File: config.mk
export PLATFORM = asap7
export DESIGN_NAME = line_matrix_ctrl
export DESIGN_NICKNAME = d
export VERILOG_FILES = /design/src/rtl/line_matrix_ctrl.sv
export SDC_FILE = /design/constraint.sdc
export NUM_CORES = 1
export LEC_CHECK = 0
export BUFFER_PORTS_ARGS = -buffer_cell BUFx2_ASAP7_75t_R
export CORE_ASPECT_RATIO = 0.8
export CORE_MARGIN = 1.2
export CORE_UTILIZATION = 55
export CORNER = TC
export CTS_BUF_LIST = BUFx4_ASAP7_75t_R BUFx8_ASAP7_75t_R
export CTS_CLUSTER_SIZE = 14
export DETAILED_ROUTE_END_ITERATION = 8
export PLACE_DENSITY = 0.78
export RECOVER_POWER = 100
export SYNTH_ARGS = -nofsm -noshare
export SYNTH_HDL_FRONTEND = slang
export SYNTH_SLANG_ARGS = --single-unit
File: constraint.sdc
# times in ps, capacitances in fF
create_clock -name clk -period 280 [get_ports clk]
set_clock_uncertainty 10 [all_clocks]
set_input_delay 28 -clock clk [delete_from_list [all_inputs] [get_ports clk]]
set_output_delay 28 -clock clk [all_outputs]
set_load 0.5 [all_outputs]
File: src/rtl/line_matrix_ctrl.sv
// line_matrix_ctrl: shadow/active route tables for a bank of line_mux
// instances. A sweep copies the shadow table onto the shared mux programming
// bus one output per cycle and records each applied entry in the active table.
module line_matrix_ctrl #(
    parameter int unsigned NUM_INPUTS  = 10,
    parameter int unsigned NUM_OUTPUTS = 10
) (
    input  logic                                           clk,
    input  logic                                           rstn,
    input  logic                                           cfg_wr,
    input  logic [((NUM_OUTPUTS > 1) ? $clog2(NUM_OUTPUTS) : 1)-1:0] cfg_out,
    input  logic [$clog2(NUM_INPUTS+2)-1:0]                cfg_in,
    input  logic                                           clear,
    input  logic                                           apply,
    input  logic                                           err_clr,
    input  logic [((NUM_OUTPUTS > 1) ? $clog2(NUM_OUTPUTS) : 1)-1:0] rd_out,
    output logic [$clog2(NUM_INPUTS+2)-1:0]                rd_data,
    output logic [((NUM_OUTPUTS > 1) ? $clog2(NUM_OUTPUTS) : 1)-1:0] output_select,
    output logic [$clog2(NUM_INPUTS+2)-1:0]                input_select,
    output logic                                           busy,
    output logic                                           done,
    output logic                                           pending,
    output logic                                           err
);

    localparam int unsigned ISW      = $clog2(NUM_INPUTS + 2);
    localparam int unsigned OSW      = (NUM_OUTPUTS > 1) ? $clog2(NUM_OUTPUTS) : 1;
    localparam int unsigned NUM_CODES = NUM_INPUTS + 2;
    localparam logic [OSW-1:0] LAST_K = OSW'(NUM_OUTPUTS - 1);

    typedef enum logic [0:0] {
        IDLE  = 1'b0,
        SWEEP = 1'b1
    } state_t;

    state_t             state_q, state_d;
    logic [OSW-1:0]     k_q, k_d;
    logic [ISW-1:0]     shadow_q [NUM_OUTPUTS];
    logic [ISW-1:0]     shadow_d [NUM_OUTPUTS];
    logic [ISW-1:0]     active_q [NUM_OUTPUTS];
    logic [ISW-1:0]     active_d [NUM_OUTPUTS];
    logic [OSW-1:0]     osel_d;
    logic [ISW-1:0]     isel_d;
    logic [ISW-1:0]     rd_data_d;
    logic               busy_d, done_d, pending_d, err_d;
    logic               new_err;
    logic               wr_legal;
    logic [OSW-1:0]     k_inc;

    assign wr_legal = (32'(cfg_out) < NUM_OUTPUTS) && (32'(cfg_in) < NUM_CODES);
    assign k_inc    = k_q + OSW'(1);

    // State, tables and registered outputs; reset has priority over everything
    always_ff @(posedge clk) begin
        if (!rstn) begin
            state_q       <= IDLE;
            k_q           <= '0;
            output_select <= '0;
            input_select  <= '0;
            busy          <= 1'b0;
            done          <= 1'b0;
            pending       <= 1'b0;
            err           <= 1'b0;
            rd_data       <= '0;
            for (int i = 0; i < NUM_OUTPUTS; i++) begin
                shadow_q[i] <= '0;
                active_q[i] <= '0;
            end
        end else begin
            state_q       <= state_d;
            k_q           <= k_d;
            output_select <= osel_d;
            input_select  <= isel_d;
            busy          <= busy_d;
            done          <= done_d;
            pending       <= pending_d;
            err           <= err_d;
            rd_data       <= rd_data_d;
            shadow_q      <= shadow_d;
            active_q      <= active_d;
        end
    end

    // Next-state: table updates, sweep sequencing and error detection
    always_comb begin
        state_d   = state_q;
        k_d       = k_q;
        shadow_d  = shadow_q;
        active_d  = active_q;
        osel_d    = output_select;
        isel_d    = input_select;
        busy_d    = busy;
        done_d    = 1'b0;
        pending_d = pending;
        new_err   = 1'b0;

        case (state_q)
            IDLE: begin
                // clear beats a simultaneous write, which is dropped silently
                if (clear) begin
                    for (int i = 0; i < NUM_OUTPUTS; i++) begin
                        shadow_d[i] = '0;
                    end
                    pending_d = 1'b1;
                end else if (cfg_wr) begin
                    if (wr_legal) begin
                        for (int i = 0; i < NUM_OUTPUTS; i++) begin
                            if (OSW'(i) == cfg_out) begin
                                shadow_d[i] = cfg_in;
                            end
                        end
                        pending_d = 1'b1;
                    end else begin
                        new_err = 1'b1;
                    end
                end
                // entry 0 comes from the updated table so a same-cycle write is seen
                if (apply) begin
                    state_d   = SWEEP;
                    k_d       = '0;
                    osel_d    = '0;
                    isel_d    = shadow_d[0];
                    pending_d = 1'b0;
                    busy_d    = 1'b1;
                end
            end

            SWEEP: begin
                for (int i = 0; i < NUM_OUTPUTS; i++) begin
                    if (OSW'(i) == k_q) begin
                        active_d[i] = input_select;
                    end
                end
                if (cfg_wr || clear || apply) begin
                    new_err = 1'b1;
                end
                // bus holds its final pair after the last output is applied
                if (k_q == LAST_K) begin
                    state_d = IDLE;
                    busy_d  = 1'b0;
                    done_d  = 1'b1;
                end else begin
                    k_d    = k_inc;
                    osel_d = k_inc;
                    for (int i = 0; i < NUM_OUTPUTS; i++) begin
                        if (OSW'(i) == k_inc) begin
                            isel_d = shadow_q[i];
                        end
                    end
                end
            end

            default: begin
                state_d = IDLE;
            end
        endcase

        // a new error wins over a simultaneous clear request
        if (err_clr) begin
            err_d = new_err;
        end else begin
            err_d = err | new_err;
        end
    end

    // Active-table readback; out-of-range indices read as 0
    always_comb begin
        rd_data_d = '0;
        for (int i = 0; i < NUM_OUTPUTS; i++) begin
            if (OSW'(i) == rd_out) begin
                rd_data_d = active_q[i];
            end
        end
    end

endmodule

==> results of run 1 <==
[what timing repair did]
| item | in CTS | in global routing |
|---|---|---|
| hold endpoints to repair | 7 | 1 |
| setup buffers | 3 | 2 |
| gates resized for setup | 2 | 5 |
| pin swaps | 5 | 8 |
| hold buffers | 8 | 1 |
| endpoints found under the setup margin | 6 | 4 |
[registers in the layout, summed over array words and instances (netlist names)]
name,flops
active_q,40
rd_data,4
busy,1
pending,1
done,1
shadow_q,40
input_select,4
k_q,4
err,1
state_q,1
[cells by family (layout without fill, tap and decap cells)]
| logic type | count (synthesis) | after routing | synth area share |
|---|---|---|---|
| simple gates | 225 | 225 | 0.271 |
| compound gates | 181 | 181 | 0.268 |
| flops | 97 | 97 | 0.370 |
| xor+xnor | 1 | 1 | 0.00210 |
| buf+inv | 112 | 171 | 0.0881 |
[through the flow]
step / area (µm²) / std cells / setup WS (ps) / total power [mW]
4_1_cts: 83.6 / 748 / -0.646 / 0.812
2_1_floorplan: 76.4 / 616 / 3.52 / 0.562
3_3_place_gp: 80.9 / 721 / -1.76 / 0.585
3_5_place_dp: 80.9 / 721 / -8.09 / 0.587
6_report: 83.9 / 751 / -1.39 / 0.814
5_1_grt: 83.9 / 751 / -7.11 / 0.835
[metal layers]
| layer | GRT usage | up-vias |
|---|---|---|
| M7 | 0 | - |
| M5 | 0.0147 | 0 |
| M2 | 0.252 | 3163 |
| M3 | 0.192 | 393 |
| M4 | 0.0336 | 20 |
| M1 | - | 2251 |
| M6 | 0 | 0 |
[tightest hold or removal path, delay by kind of cell]
kind	cells	cell delay (ps)
buffers and inverters	2	36
and+or+nand+nor	2	34
[power by group through the flow]
stage / Clock (mW) / Combinational [mW] / Sequential, mW
2_1_floorplan: 0 / 0.106 / 0.456
3_3_place_gp: 0 / 0.125 / 0.460
3_5_place_dp: 0 / 0.127 / 0.460
4_1_cts: 0.240 / 0.131 / 0.442
5_1_grt: 0.254 / 0.138 / 0.443
6_report: 0.239 / 0.133 / 0.442
[cells in the mapped netlist (2+ instances only)]
cell | instances | share of area
AO21x1 | 29 | 0.033
AND2x2 | 12 | 0.014
AND4x1 | 8 | 0.011
INVx2 | 2 | 0.0015
NAND2x2 | 3 | 0.0057
AOI21x1 | 8 | 0.012
INVx1 | 69 | 0.039
OR4x1 | 12 | 0.016
OR5x1 | 3 | 0.0046
BUFx6f | 7 | 0.013
AO221x1 | 4 | 0.0076
NAND2x1 | 102 | 0.12
AND3x2 | 5 | 0.0067
OA21x2 | 26 | 0.035
BUFx3 | 4 | 0.0046
DFFHQNx1 | 97 | 0.37
OAI22x1 | 5 | 0.0095
NOR3x1 | 2 | 0.0042
AND3x1 | 23 | 0.026
OA211x2 | 86 | 0.13
OR2x2 | 9 | 0.010
AND5x1 | 2 | 0.0031
NOR2x1 | 18 | 0.021
OAI21x1 | 12 | 0.018
AO22x1 | 5 | 0.0086
OR3x1 | 23 | 0.026
AOI211x1 | 5 | 0.011
BUFx2 | 28 | 0.027
[worst max path at each step]
| stage | startpoint | to | slack [ps] | depth (start not counted) |
|---|---|---|---|---|
| finish | k_q[1]$_SDFFE_PN0P_ | input_select[2]$_SDFFE_PN0P_ | -1 | 8 |
| global placement | k_q[0]$_SDFFE_PN0P_ | input_select[3]$_SDFFE_PN0P_ | -2 | 8 |
| floorplan | k_q[2]$_SDFFE_PN0P_ | active_q[35]$_SDFFE_PN0P_ | 4 | 7 |
| CTS | k_q[0]$_SDFFE_PN0P_ | input_select[2]$_SDFFE_PN0P_ | -0.6 | 7 |
| global route | k_q[0]$_SDFFE_PN0P_ | input_select[2]$_SDFFE_PN0P_ | -7 | 7 |
| detailed placement | k_q[0]$_SDFFE_PN0P_ | input_select[2]$_SDFFE_PN0P_ | -8 | 8 |
[area by class of cell]
class                   instances  area (µm²)  area share
multi-input cells             407        41.5       0.495
well taps                      76        2.22      0.0264
repair buffers                 83        6.94      0.0827
flip-flops and latches         97        28.3       0.337
clock inverters                 3       0.292     0.00347
inverters                      72        3.21      0.0382
clock buffers                  13        1.47      0.0175
==> impl_metrics.ini, run 1 <==
[detailed_routing]
drc = 0
routed_wl_mm = 1.68
m2_length_um = 636
wl_m3_um = 795
wl_per_cell_um = 2.23
vias = 5827
drt_pass1_iterations = 4
ant_nets = 0
route.m4.wl_um = 225
top_layer_used = M5
via_per_inst = 7.76
first_iter_violations = 197

[layout]
utilization = 0.623
diodes = 0
final_common_cell = NAND2x1
mostFrequentLayoutCells = NAND2x1, DFFHQNx1, OA211x2
area_growth_syn_to_layout_pct = 9.83
nNetsFinal = 688
nFillCells = 686
drive_gt1_frac = 0.366

[timing]
tns_ps = -1.39
period_minus_slack_ps = 281
setup_ws_ps = -1.39
fmax_ghz = 3.55
setup_violations = 1
slew_headroom = 0.626
hold_slack_ps = 5.85
hold_viol = 0
tightestPinTransition_ps = 120
rsz0062_at_grt = true
period_share = 1.00
drv_slew = 0

[cts]
cts-htree-levels = 3
clk_path_buf_depth = 2
cts_buffers = 9
clk_latency_ps = 68
cts_sinks = 97
ctsRootBufferMaster = BUFx4
tritoncts = built
clk_pin_slew_ps = 28

[setup_path]
reg2reg_slack_ps = -1
start_kind = flip-flop
end_kind = flip-flop
critPathMaxStageDelay_ps = 72
cp.required_ps = 334
critPathSlowestCell = DFFHQNx1
reg2reg_to = input_select[2]$_SDFFE_PN0P_
crit_fanout = 6
reg2reg_depth = 8
path_buf_inv = 3
cp_top_family = simple AND/OR/NAND/NOR gates
worstSetupPathType = flip-flop to flip-flop
cp.arrival_ps = 336
r2r-start = k_q[1]$_SDFFE_PN0P_
worstPathCellList = BUFx6f > BUFx4f > BUFx3 > NOR2x1 > AO221x1 > AOI21x1 > OR5x1 > AND3x2

[run_status]
status = finished, violations left
violations = negative setup slack

[floorplan]
start_util = 0.568
fp.dieArea_um2 = 202
die_h_um = 12.9
die_w_um = 15.6
pin_count = 34
fp.coreArea_um2 = 135
rows = 38

[grt]
grt_pass1_wl_mm = 2.60
grt_overflow_total = 0
track_usage = 0.101
grt_pass1_vias = 5131
grt_max_degree = 53

[flow_run]
max-cap-violations = 0

[synthesis]
yosys_warnings = 1
avgSynthCellArea_um2 = 0.124
syn_area_um2 = 76.4
synth.distinct_cells = 35
synth_ff_type = DFFHQNx1
ys_async_sr_fraction = 0
synth_nets = 634
yosysSeqAreaShare = 0.370
ys_ff_latch = 97
syn_inst = 616

[power_and_ir_drop]
power.leakage_nw = 81.0
p_per_area_nw_per_um2 = 9700
ir_drop_uv = 3880
pwr-share-clk = 0.294
p_int_mw = 0.589
pwr-share-seq = 0.543
p_switching_mw = 0.224
share_comb_of_total_power = 0.163
swShare = 0.276

[place]
finalWeightedCongestion = 0.613
hpwl_mm = 1.25
io_buffer_count = 33

[worst_hold_path]
min_from = apply
min-delay-path-class = input pin to flip-flop
min_to = k_q[2]$_SDFFE_PN0P_
whs_path_depth = 4
Power figures use the tool's default switching activity.
==> inputs of run 2 (changes only) <==
ABC_AREA = 1   (was unset)
==> run 2 against run 1 <==
The flow still finishes with violations (negative setup slack). Flip-flop and latch count is the same. Critical path depth grew 1. Power increased by 2.8%. Non-clock buffer count decreased by 14. Wire length shrank 9.5%. Register-to-register slack lost 6 ps. Utilization rose by 1.9 points. First-iteration DRC count shrank 68%. Critical path type unchanged. Critical endpoint unchanged. Largest cell class unchanged. Highest routed layer unchanged.
==> impl_metrics.ini, run 2 <==
[run_status]
status = finished, violations left
violations = negative setup slack

[power_and_ir_drop]
power.leakage_nw = 78.7
total_power_mw = 0.837
ir_drop_uv = 3980
p_per_area_nw_per_um2 = 10100

[detailed_routing]
drc = 0
via_per_inst = 7.25
first_iter_violations = 64
wl_per_cell_um = 2.06
ant_nets = 0
routed_wl_mm = 1.52
vias = 5341
drt_pass1_iterations = 3

[synthesis]
synth_top_area_cell = DFFHQNx1
synth_ff_type = DFFHQNx1
synth_nets = 612
synth_common_cells = DFFHQNx1, INVx1, NAND2x1
ys_ff_latch = 97
syn_area_um2 = 73.5
synth.distinct_cells = 32
yosys_warnings = 1
ys_async_sr_fraction = 0
syn_inst = 594
synth_top_area_share = 0.385
avgSynthCellArea_um2 = 0.124
synth_area_leaders = DFFHQNx1, NAND2x1, OA211x2
yosysMostFrequentCell = DFFHQNx1
yosysSeqAreaShare = 0.385

[floorplan]
fp.dieArea_um2 = 195
die_w_um = 15.3
fp.coreArea_um2 = 128
rows = 37
pin_count = 34
die_h_um = 12.7
start_util = 0.572

[layout]
diodes = 0
area_growth_syn_to_layout_pct = 12.3
final_common_cell = DFFHQNx1
mostFrequentLayoutCells = DFFHQNx1, INVx1, NAND2x1
utilization = 0.643
final_cells = 737
nNetsFinal = 676
drive_gt1_frac = 0.385
largestRegisters = active_q x40, shadow_q x40

[timing]
tns_ps = -24.2
fmax_ghz = 3.48
period_share = 1.02
rsz0062_at_grt = true
hold_slack_ps = 6.22
setup_ws_ps = -6.95
hold_viol = 0
period_minus_slack_ps = 287
setup_violations = 9
tightestPinTransition_ps = 148
slew_headroom = 0.538
drv_slew = 0

[worst_hold_path]
min-delay-path-class = input pin to flip-flop
min_from = cfg_in[1]

[setup_path]
path_buf_inv = 1
crit_fanout = 7
critPathMaxStageDelay_ps = 84
worstSetupPathType = flip-flop to flip-flop
r2r-start = k_q[1]$_SDFFE_PN0P_
cp.arrival_ps = 333
startpoint = k_q[1]$_SDFFE_PN0P_
worstPathCellList = NOR2x2 > AND2x4 > AO21x1 > OR3x1 > NAND2x2 > INVx2 > OAI21x1 > NOR2x1 > AOI21x1
start_kind = flip-flop
cp.required_ps = 326
end_kind = flip-flop
cp_top_family = simple AND/OR/NAND/NOR gates
critPathSlowestCell = DFFHQNx2

[grt]
grt_overflow_total = 0
grt_max_degree = 72
grt_pass1_wl_mm = 2.40
track_usage = 0.0958
grt_pass1_vias = 4860

[place]
hpwl_mm = 1.14
finalWeightedCongestion = 0.588
dpl.cell_count = 708
io_buffer_count = 33

[cts]
cts_sinks = 97
tritoncts = built
cts-htree-levels = 3
clk_latency_ps = 69
ctsRootBufferMaster = BUFx4
cts_buffers = 9
clk_path_buf_depth = 2
clk_pin_slew_ps = 32

[flow_run]
max-cap-violations = 0
[run 2: path summary, 6_finish.rpt]
path / to / slack (ps) / cells after the start
hold reg to reg: shadow_q[28]$_SDFFE_PN0P_ / 44 / 1
setup / recovery: input_select[2]$_SDFFE_PN0P_ / -7 / 9
hold / removal: shadow_q[37]$_SDFFE_PN0N_ / 6 / 5
setup reg to reg: input_select[2]$_SDFFE_PN0P_ / -7 / 9
[run 2: kinds of logic (layout without fill, tap and decap cells)]
logic type,count (synthesis),in the layout,synth area share
AND/OR/NAND/NOR,152,152,0.194
AO/OA/AOI/OAI,220,220,0.332
buffers and inverters,125,194,0.0895
flip-flops,97,97,0.385
[run 2: metrics by stage]
step	setup WS (ps)	cell area, µm²
floorplan	0.450	73.6
global placement	2.74	79.0
detailed placement	-1.77	79.0
CTS	-3.58	81.8
global route	-15.2	82.5
finish	-6.95	82.5
[run 2: area by class of cell]
cell class / instances / area, µm²
Clock buffer: 9 / 0.919
Clock inverter: 7 / 1.17
Fill cell: 657 / 45.9
Inverter: 109 / 5.26
Multi-Input combinational cell: 372 / 39.0
Sequential cell: 97 / 28.3
Tap cell: 74 / 2.16
Timing Repair Buffer: 69 / 5.66
[run 2: timing repair]
action | 4_1_cts | 5_1_grt
pin swaps | 0 | 6
cloned | 0 | 0
setup buffers | 4 | 5
setup endpoints to repair | 5 | 22
hold buffers | 4 | 0
endpoints found under the hold margin | 5 | 0
resized for setup | 3 | 6
[run 2: power by group]
part	switching (mW)	leakage (nW)	internal, mW
registers	0.0142	21.6	0.435
logic	0.0849	55.0	0.0684
clock network	0.159	2.01	0.0754
[run 2: routing by layer]
metal	vias up	track usage	wire length, µm
M1	2112	-	-
M2	2906	0.242	624
M3	301	0.177	688
M4	22	0.0360	185
M5	0	0.0139	18
M6	0	0	0
M7	-	0	0
[run 2: worst register-to-register path: cells and delay by family (launching register included)]
kind	cells	stage delay, ps
simple gates	5	120
flops	1	84
compound gates	3	47
buf+inv	1	14
==> inputs of run 3 (changes only) <==
CORE_MARGIN = 1   (was 1.2)
==> run 3 against run 2 <==
The flow still finishes with violations (negative setup slack). Global-route usage rose by 0.45 points. Sequential power barely moved. Utilization fell by 1.0 points. Combinational power fell by 3%. Fmax rose by 0.59%. Wire length fell by 2.4%. Via count rose by 1.0%. First-iteration DRC count rose by 63%. Non-clock buffer count fell by 5. Worst hold slack got worse by 3.2 ps. Flip-flop and latch count did not move. Critical path type unchanged. Critical endpoint unchanged.
==> impl_metrics.ini, run 3 (same netlist as run 2, synthesis figures left out) <==
[detailed_routing]
vias = 5395
wl_m3_um = 650
route.m4.wl_um = 192
via_per_inst = 7.38
drt_pass1_iterations = 2
ant_nets = 0
first_iter_violations = 104
routed_wl_mm = 1.48
m2_length_um = 616
wl_per_cell_um = 2.03
drc = 0

[setup_path]
reg2reg_to = input_select[2]$_SDFFE_PN0P_
reg2reg_slack_ps = -5
worstSetupPathType = flip-flop to flip-flop
end_kind = flip-flop
cp.arrival_ps = 332
r2r-start = k_q[1]$_SDFFE_PN0P_
start_kind = flip-flop
cp.required_ps = 327
crit_fanout = 7
reg2reg_depth = 9

[layout]
area_growth_syn_to_layout_pct = 10.5
utilization = 0.633
diodes = 0
mostFrequentLayoutCells = INVx1, DFFHQNx1, NAND2x1
nFillCells = 663
multi_input_area_um2 = 38.8
largestRegisters = active_q x40, shadow_q x40
drive_gt1_frac = 0.362
postLayoutCellArea_um2 = 81.2
final_common_cell = INVx1
ff_latch_area_um2 = 28.3
nNetsFinal = 671

[place]
hpwl_mm = 1.12
io_buffer_count = 33
finalWeightedCongestion = 0.603
place_area_um2 = 79.0

[timing]
setup_violations = 9
period_minus_slack_ps = 285
rsz0062_at_grt = true
hold_viol = 0
setup_ws_ps = -5.27
period_share = 1.02
tightestPinTransition_ps = 147
fmax_ghz = 3.51
slew_headroom = 0.541
drv_slew = 0

[cts]
clk_path_buf_depth = 2
cts_sinks = 97
ctsRootBufferMaster = BUFx4
cts-htree-levels = 3
tritoncts = built
clk_latency_ps = 68
clk_pin_slew_ps = 29
cts_buffers = 9

[worst_hold_path]
min-delay-path-class = input pin to flip-flop
whs_path_depth = 4
min_from = cfg_in[0]
min_to = shadow_q[12]$_SDFFE_PN0P_

[floorplan]
pin_count = 34
fp.coreArea_um2 = 128
die_h_um = 12.3
rows = 37
die_w_um = 14.9
start_util = 0.572
fp.dieArea_um2 = 184

[power_and_ir_drop]
power.leakage_nw = 76.6
p_per_area_nw_per_um2 = 10100
ir_drop_uv = 3970

[run_status]
violations = negative setup slack
status = finished, violations left

[grt]
grt_max_degree = 72
grt_overflow_total = 0
grt_pass1_wl_mm = 2.38
track_usage = 0.100
grt_pass1_vias = 4834

[flow_run]
max-cap-violations = 0
-- run 3: timing repair --
action,CTS,global route
cloned,0,0
pin swaps,2,1
setup buffers,4,1
setup endpoints to repair,5,20
gates resized for setup,4,3
hold buffers,3,0
hold endpoints to repair,3,0
-- run 3: how the worst max path moves through the flow --
stage / startpoint / end / slack (ps) / cells past startpoint
floorplan: k_q[2]$_SDFFE_PN0P_ / input_select[3]$_SDFFE_PN0P_ / 0.4 / 11
global placement: k_q[1]$_SDFFE_PN0P_ / input_select[3]$_SDFFE_PN0P_ / 3 / 9
detailed placement: k_q[1]$_SDFFE_PN0P_ / input_select[1]$_SDFFE_PN0P_ / -4 / 10
CTS: k_q[1]$_SDFFE_PN0P_ / input_select[2]$_SDFFE_PN0P_ / -0.4 / 9
global route: k_q[1]$_SDFFE_PN0P_ / input_select[2]$_SDFFE_PN0P_ / -10 / 9
finish: k_q[1]$_SDFFE_PN0P_ / input_select[2]$_SDFFE_PN0P_ / -5 / 9
-- run 3: area by class of cell --
cell class	count	area share
tap	74	0.0266
clock buffer	10	0.0135
multi-input combinational	372	0.477
clock inverter	5	0.00844
inverter	109	0.0625
timing repair buffer	64	0.0635
sequential	97	0.349
-- run 3: per-layer routing --
| layer | part of all wire | track usage |
|---|---|---|
| M2 | 0.42 | 0.257 |
| M3 | 0.44 | 0.179 |
| M7 | 0 | 0 |
| M4 | 0.13 | 0.0373 |
| M5 | 0.014 | 0.0173 |
| M6 | 0 | 0 |
-- run 3: critical path: stages (launching register included) --
cell	delay, ps
DFFHQNx2	83
NOR2x2	22
AND2x4	24
AO21x1	24
OR3x1	35
NAND2x2	24
INVx2	13
OAI21x1	10
NOR2x1	15
AOI21x1	12
-- run 3: where the power goes --
group | switching (mW) | internal, mW | total, mW
clock network | 0.145 | 0.0803 | 0.226
logic | 0.0826 | 0.0657 | 0.148
registers | 0.0136 | 0.435 | 0.449
-- run 3: metrics by stage --
stage                     hold WS, ps  power [mW]  setup TNS [ps]  setup slack, ps  std cells
after floorplan                  40.6       0.586               0            0.450        594
after global placement           42.8       0.612               0             2.69        708
after detailed placement         43.2       0.614           -6.28            -3.62        708
after CTS                        1.21       0.826          -0.904           -0.380        730
after global routing             1.60       0.845           -83.5            -9.61        731
final                            3.03       0.823           -23.3            -5.27        731
